===== config.mk =====
export PLATFORM = ihp-sg13g2
export DESIGN_NAME = aha_axi_to_sif_write_data
export DESIGN_NICKNAME = d
export VERILOG_FILES = /design/src/rtl/aha_axi_to_sif_write_data.sv
export SDC_FILE = /design/constraint.sdc
export NUM_CORES = 2
export LEC_CHECK = 0
export BUFFER_PORTS_ARGS = -buffer_cell sg13g2_buf_2
export CAP_MARGIN = 20
export CORE_MARGIN = 24
export CORE_UTILIZATION = 56
export CTS_CLUSTER_DIAMETER = 150
export CTS_CLUSTER_SIZE = 4
export DETAILED_ROUTE_END_ITERATION = 12
export GPL_ROUTABILITY_DRIVEN = 0
export PLACE_DENSITY = 0.79
export SYNTH_ARGS = -nofsm -noshare
export SYNTH_HDL_FRONTEND = slang
export SYNTH_SLANG_ARGS = --single-unit

===== constraint.sdc =====
create_clock -name ACLK -period 1.6 [get_ports ACLK]
set_input_delay 0.16 -clock ACLK [delete_from_list [all_inputs] [get_ports ACLK]]
set_output_delay 0.16 -clock ACLK [all_outputs]
set_load 0.02 [all_outputs]

===== src/rtl/aha_axi_to_sif_write_data.sv =====
// AXI4 write burst capture: buffers W beats in a first-word-fall-through FIFO,
// streams them to the SIF write port and returns one B response per burst.
module aha_axi_to_sif_write_data #(
  parameter int DATA_W     = 64,
  parameter int ID_W       = 4,
  parameter int FIFO_DEPTH = 32
) (
  input  logic                ACLK,
  input  logic                ARESETn,
  input  logic [ID_W-1:0]     AWID,
  input  logic [7:0]          AWLEN,
  input  logic                AWVALID,
  output logic                AWREADY,
  input  logic [DATA_W-1:0]   WDATA,
  input  logic [DATA_W/8-1:0] WSTRB,
  input  logic                WLAST,
  input  logic                WVALID,
  output logic                WREADY,
  output logic [ID_W-1:0]     BID,
  output logic [1:0]          BRESP,
  output logic                BVALID,
  input  logic                BREADY,
  output logic [DATA_W-1:0]   SIF_WR_DATA,
  output logic [DATA_W/8-1:0] SIF_WR_STRB,
  output logic                SIF_WR_LAST,
  output logic                SIF_WR_VALID,
  input  logic                SIF_WR_READY
);

  localparam int STRB_W  = DATA_W / 8;
  localparam int PTR_W   = $clog2(FIFO_DEPTH);
  localparam int ENTRY_W = DATA_W + STRB_W + 1;

  typedef enum logic [1:0] {IDLE, DATA, DRAIN, RESP} state_t;

  state_t            state_reg;
  logic [7:0]        len_reg;
  logic [7:0]        beat_cnt_reg;
  logic              err_reg;
  logic [ID_W-1:0]   bid_reg;
  logic [1:0]        bresp_reg;
  logic              bvalid_reg;
  logic              awready_reg;

  logic [ENTRY_W-1:0] mem [FIFO_DEPTH];
  logic [PTR_W:0]     wr_ptr_reg;
  logic [PTR_W:0]     rd_ptr_reg;
  logic [ENTRY_W-1:0] head;

  logic fifo_empty;
  logic fifo_full;
  logic w_push;
  logic sif_pop;
  logic beat_final;

  // Extra pointer bit distinguishes full from empty when the indices match.
  assign fifo_empty = (wr_ptr_reg == rd_ptr_reg);
  assign fifo_full  = (wr_ptr_reg[PTR_W] != rd_ptr_reg[PTR_W]) &&
                      (wr_ptr_reg[PTR_W-1:0] == rd_ptr_reg[PTR_W-1:0]);

  assign WREADY     = (state_reg == DATA) && !fifo_full;
  assign w_push     = WVALID && WREADY;
  assign beat_final = (beat_cnt_reg == len_reg);

  assign SIF_WR_VALID = !fifo_empty;
  assign sif_pop      = SIF_WR_VALID && SIF_WR_READY;

  // Head is read combinationally so a pushed beat is visible the next cycle;
  // gating with empty keeps stale RAM contents off the port.
  assign head = mem[rd_ptr_reg[PTR_W-1:0]];
  assign {SIF_WR_DATA, SIF_WR_STRB, SIF_WR_LAST} = fifo_empty ? '0 : head;

  assign AWREADY = awready_reg;
  assign BVALID  = bvalid_reg;
  assign BRESP   = bresp_reg;
  assign BID     = bid_reg;

  always_ff @(posedge ACLK) begin
    if (w_push) begin
      mem[wr_ptr_reg[PTR_W-1:0]] <= {WDATA, WSTRB, beat_final};
    end
  end

  always_ff @(posedge ACLK or negedge ARESETn) begin
    if (!ARESETn) begin
      wr_ptr_reg <= '0;
      rd_ptr_reg <= '0;
    end else begin
      if (w_push) begin
        wr_ptr_reg <= wr_ptr_reg + 1'b1;
      end
      if (sif_pop) begin
        rd_ptr_reg <= rd_ptr_reg + 1'b1;
      end
    end
  end

  always_ff @(posedge ACLK or negedge ARESETn) begin
    if (!ARESETn) begin
      state_reg    <= IDLE;
      len_reg      <= '0;
      beat_cnt_reg <= '0;
      err_reg      <= 1'b0;
      bid_reg      <= '0;
      bresp_reg    <= 2'b00;
      bvalid_reg   <= 1'b0;
      awready_reg  <= 1'b1;
    end else begin
      case (state_reg)
        IDLE: begin
          if (AWVALID && awready_reg) begin
            len_reg      <= AWLEN;
            bid_reg      <= AWID;
            beat_cnt_reg <= '0;
            err_reg      <= 1'b0;
            awready_reg  <= 1'b0;
            state_reg    <= DATA;
          end
        end
        DATA: begin
          if (w_push) begin
            // Burst length follows AWLEN; a misplaced WLAST only flags an error.
            err_reg <= err_reg | (WLAST != beat_final);
            if (beat_final) begin
              state_reg <= DRAIN;
            end else begin
              beat_cnt_reg <= beat_cnt_reg + 8'd1;
            end
          end
        end
        DRAIN: begin
          if (fifo_empty) begin
            bvalid_reg <= 1'b1;
            bresp_reg  <= err_reg ? 2'b10 : 2'b00;
            state_reg  <= RESP;
          end
        end
        RESP: begin
          if (BREADY) begin
            bvalid_reg  <= 1'b0;
            awready_reg <= 1'b1;
            state_reg   <= IDLE;
          end
        end
        default: state_reg <= IDLE;
      endcase
    end
  end

endmodule


# After elaboration in Yosys (flattened, before gate mapping)
# Memory sizes are Yosys's and may differ from the RTL's.
# Cells that the tools add are included.
# word_totals
mem_count	1
output_inout_bits	83
ff_bits	39
mem_bits_rw	2336
wordCells	69
# memory_table
memory	words	word_bits	read_ports	rd_clocked_by_memory_dff	write_ports	line_no	text
mem	32	73	1	0	1	45	logic [ENTRY_W-1:0] mem [FIFO_DEPTH];
# classes
n_addsub	3
muxes	22
n_bitwise	1
eq_ne	14
reduce_logical	18
# ops
cell	count
two-way mux 73 bit	1
two-way mux 8 bit	3
one-hot mux 8 bit (2 select lines)	1
adder 6 x 1 -> 6 bit (second input constant)	2
two-way mux 2 bit	6
inequality test 2 bit (second input constant)	6
AND reduction 3 bit	3
adder 8 x 1 -> 8 bit (second input constant)	1
== test 8 bit	1
one-hot mux 2 bit (4 select lines)	1
two-way mux 1 bit	7
== test 6 bit	1
one-hot mux 1 bit (2 select lines)	3
nonzero test 2 bit	3
== test 5 bit	1
logical AND 1 bit	5
AND reduction 5 bit	1
== test 2 bit (second input constant)	2
AND reduction 2 bit	2
AND reduction 4 bit	1
== test 2 x 1 -> 1 bit (second input constant)	1
logical NOT 1 bit	2
logical NOT 2 bit	1
inequality test 1 bit	2
bitwise OR 1 bit	1

# Longest topological paths before layout
# logic_depth
depth_word	7
depth_mapped	12
depth_no_buf	6

# Least setup slack after synthesis
# OpenSTA, ideal clock, no wires.
# synth_path
path_type	flip-flop to flip-flop
from	reg wr_ptr_reg[1]
to	mem mem[0][22] (netlist bit)
n_path_buf	6
period_less_slack_ns	1.485
setup_ns	0.122
arrival_ns	1.363
slack_ns	0.115
stages_incl_launch_ff	13
path_cell_list	dfrbpq_1 buf_16 xnor2_1 and3_2 buf_4 a21oi_2 buf_8 nand3_1 nor3_2 buf_8 buf_16 buf_16 mux2_1
# synth_via
elab_chain_cells	7
# synth_rtl
item	line_no	text
start: declaration	46	logic [PTR_W:0] wr_ptr_reg;
start signal: assignment	90	wr_ptr_reg <= wr_ptr_reg + 1'b1;
== test 5 bit	59	(wr_ptr_reg[PTR_W-1:0] == rd_ptr_reg[PTR_W-1:0]);
logical AND 1 bit	58	assign fifo_full = (wr_ptr_reg[PTR_W] != rd_ptr_reg[PTR_W]) &&
logical NOT 1 bit	61	assign WREADY = (state_reg == DATA) && !fifo_full;
logical AND 1 bit	61	
logical AND 1 bit	62	assign w_push = WVALID && WREADY;
two-way mux 1 bit	79	if (w_push) begin
two-way mux 1 bit (not written as such)	80	mem[wr_ptr_reg[PTR_W-1:0]] <= {WDATA, WSTRB, beat_final};
end: declaration	45	
# Parallel ways exist; a longest one is shown, timed or not.

# Worst setup path in the final report
# layout_path
from	reg rd_ptr_reg[0]
to	out SIF_WR_DATA[30]
# layout_via
elab_chain_cells	2
elab_cells_between_ends	3
classes_between	eq/ne: 1; mux: 1; memory: 1
# layout_rtl
item	line_no	text
start: declaration	47	logic [PTR_W:0] rd_ptr_reg;
start signal: assignment	93	rd_ptr_reg <= rd_ptr_reg + 1'b1;
memory read (32 x 73 bit) or == test 6 bit (tied branches)	-	
two-way mux 73 bit (*)	71	assign {SIF_WR_DATA, SIF_WR_STRB, SIF_WR_LAST} = fifo_empty ? '0 : head;
end: declaration	23	output logic [DATA_W-1:0] SIF_WR_DATA,
# Mark *: on every way between the ends. The rest lies on a longest branch, timed or not.

==> results by group <==
Die
  – Die X: 655 um
  – FP Rows: 159
  – Top Ports: 174
  – Die Y: 655 um
  – Core Box Area: 0.365 mm^2
  – Die area: 0.429 mm^2
  – Initial core utilization: 56.5%
  – TAP cells: 0

STA
  – Slew headroom: 81.4%
  – Crit path time final: 2.48 ns
  – Final hold vios: 0
  – Fin Clk Skew: 0.0181 ns
  – Pins over their fanout limit: 1
  – Final setup viols: 2427
  – Worst-Margin Slew: 0.468 ns
  – Slew Limit Fails: 0
  – Final period utilization: 155%
  – RSZ-0062 raised after global routing: true
  – Fmax: 0.404 GHz
  – Setup TNS: -768.84 ns
  – Min Hold Slack: 0.228 ns
  – Setup WS post-layout: -0.878 ns

Placed design
  – HPWL reported at the end of detailed placement: 333000 um
  – PortBufs: 172
  – Placed cell area: 0.236 mm^2

Global routing
  – Global-route wire length before repair: 762000 um
  – Vias in the first global route: 85900
  – GRT Residual Overflow: 0
  – Initial antenna violation count: 2
  – Largest net degree at the start of global routing: 17
  – GR Util All Layers: 15.5%

Yosys
  – Cells after Synth: 8229
  – Netlist cell types: 37
  – Top FF cell, synth: dfrbpq_1
  – Avg Synthesized Cell Area: 25.1 um^2
  – Mapped cell area: 0.206 mm^2
  – Sequential element share of the synthesized area: 56.4%
  – Synth Register Bits: 2374
  – Yosys warning total: 1

Run status
  – Failing checks: fanout limit, setup timing
  – Status: finished, violations left

Min path
  – HP Class: input pin to flop

Finish
  – Final net count: 12600
  – Antenna fix cells: 0
  – Share of layout cells above drive strength 1: 18.2%
  – Max reg flops: 2336
  – Layout fillers: 10200
  – Fin area: 0.287 mm^2
  – Most frequent cells in the layout: dfrbpq_1, mux2_1, tiehi
  – Most common cell after layout, fill and taps aside: dfrbpq_1
  – Storage element area: 0.116 mm^2
  – Layout area overhead: 39.1%
  – Multi-input gate area: 0.0764 mm^2

Route
  – Initial drt markers: 9692
  – Remaining antenna violation count after routing: 0
  – Wire per inst: 49.3 um
  – Total wire length: 619000 um
  – # DRC: 0
  – Vias per inst: 7.34
  – Drt pass-1 iters: 5
  – Via count: 92200

Worst setup path
  – Critical path peak fanout: 7
  – Worst path max stage delay: 0.23 ns
  – Critical path's slowest cell: dfrbpq_2
  – Critical path class: flop to output pin
  – CP most frequent cell: buf_16
  – CP Cell Sequence: buf_16, buf_16, buf_16, buf_16, buf_16, buf_1, buf_8, o21ai_1, a221oi_1, buf_1, nor3_2, nor3_2, a21o_2, buf_8
  – Req. time, crit path: 1.44 ns
  – Crit path buffers/inverters: 9
  – Crit path DAT: 2.32 ns
  – CP top delay family: buffers and inverters
  – Crit end category: output pin
  – Startpoint types: flop

Power and ir drop
  – Pwr dens: 1110 mW/mm^2
  – Power after layout: 320 mW
  – Worst VDD drop: 39700 uV
  – P_leak: 8480 nW

Clock network
  – Clk slew on worst S/H paths: 0.02 ns
  – Clock latency on the worst-skew pair: 0.51 ns
  – Clock sink count: 2374
  – Max H-tree Level: 7
  – CTS root buf: buf_16
  – Deepest clock path buffer count: 4
  – Clock tree from TritonCTS: done
  – Total CTS buffers: 739

Run
  – Max cap viols: 0
[worst reg2reg max path: stages (launching register included)]
cell and delay [ns]:
dfrbpq_2 0.24, buf_2 0.11, xnor2_1 0.11, buf_1 0.10, and3_2 0.13, a21oi_2 0.10
buf_2 0.11, buf_8 0.08, buf_16 0.07, buf_1 0.09, nand4_1 0.22, buf_4 0.20
buf_8 0.13, buf_1 0.12, mux2_1 0.17
[repair_timing]
action | CTS | global route
cloned | 0 | 0
endpoints found under the hold margin | 1320 | 0
setup endpoints to repair | 2252 | 2430
hold buffers | 89 | 0
pin swaps | 325 | 260
setup buffers | 137 | 193
gates resized for setup | 556 | 493
[cell usage after synthesis (63+ instances only)]
library cell  count  share of area (%)
nor3_1           69               0.30
a21o_1           85               0.52
buf_2           174               0.77
a22oi_1         144               0.76
nand2b_1        593                2.6
a221oi_1        232                1.6
nand3_1          70               0.31
dfrbpq_1       2374                 56
buf_1           389                1.4
buf_8           155                1.8
a21oi_1          64               0.28
buf_16           73                1.6
mux2_1         2338                 21
o21ai_1         691                3.0
nor2_1           63               0.22
buf_4           176                1.2
mux4_1          297                5.5
nand2_1          96               0.34
[layout make-up]
cell class	count	share of cell area, %
clock buffer	785	12.4
clock inverter	1	0.00253
inverter	10	0.0209
multi-input combinational	4876	26.6
sequential	2374	40.5
tie	2337	5.91
timing repair buffer	2179	14.5
[path summary, 6_finish.rpt]
| kind | start | endpoint | slack, ns | depth (start not counted) |
|---|---|---|---|---|
| worst max-delay path | rd_ptr_reg[0]$_DFFE_PN0P_ | SIF_WR_DATA[30] | -0.88 | 14 |
| worst min-delay path | AWLEN[7] | len_reg[7]$_DFFE_PN0P_ | 0.23 | 3 |
| worst max register to register | rd_ptr_reg[1]$_DFFE_PN0P_ | mem[2][21]$_DFFE_PP_ | -0.51 | 14 |
| worst min register to register | mem[7][0]$_DFFE_PP_ | mem[7][0]$_DFFE_PP_ | 0.29 | 2 |
| max in group asynchronous | ARESETn | wr_ptr_reg[0]$_DFFE_PN0P_ | 0.67 | 4 |
| min in group asynchronous | ARESETn | rd_ptr_reg[4]$_DFFE_PN0P_ | 0.31 | 2 |
[per-stage QoR]
stage / utilization [%] / setup WS [ns] / cells
4_1_cts: 76.7 / -0.869 / 12400
3_5_place_dp: 64.7 / -0.389 / 11400
2_1_floorplan: - / 0.115 / 10600
5_1_grt: 78.7 / -1.12 / 12600
3_3_place_gp: 64.7 / -0.343 / 11400
6_report: 78.7 / -0.878 / 12600
[routing by layer]
metal   GRT usage, %  vias to the layer above  wire, um
Metal4          2.09                      155     79400
Metal1             -                    38600         -
Metal2          39.4                    45900    310000
Metal5        0.0243                        -      1300
Metal3          22.2                     7585    228000
[power breakdown]
part	internal [mW]	switching, mW
Clock	71.0	27.5
Sequential	114	11.2
Combinational	52.4	43.6
Total	237	82.3
[cells by family after synthesis]
logic type	synth area share [%]
compound gates	6.24
xor+xnor	0.190
buf+inv	6.78
flops	56.4
mux	26.1
other cells	0.00704
simple gates	4.32
Note: power is estimated with default switching activity, not from simulation.
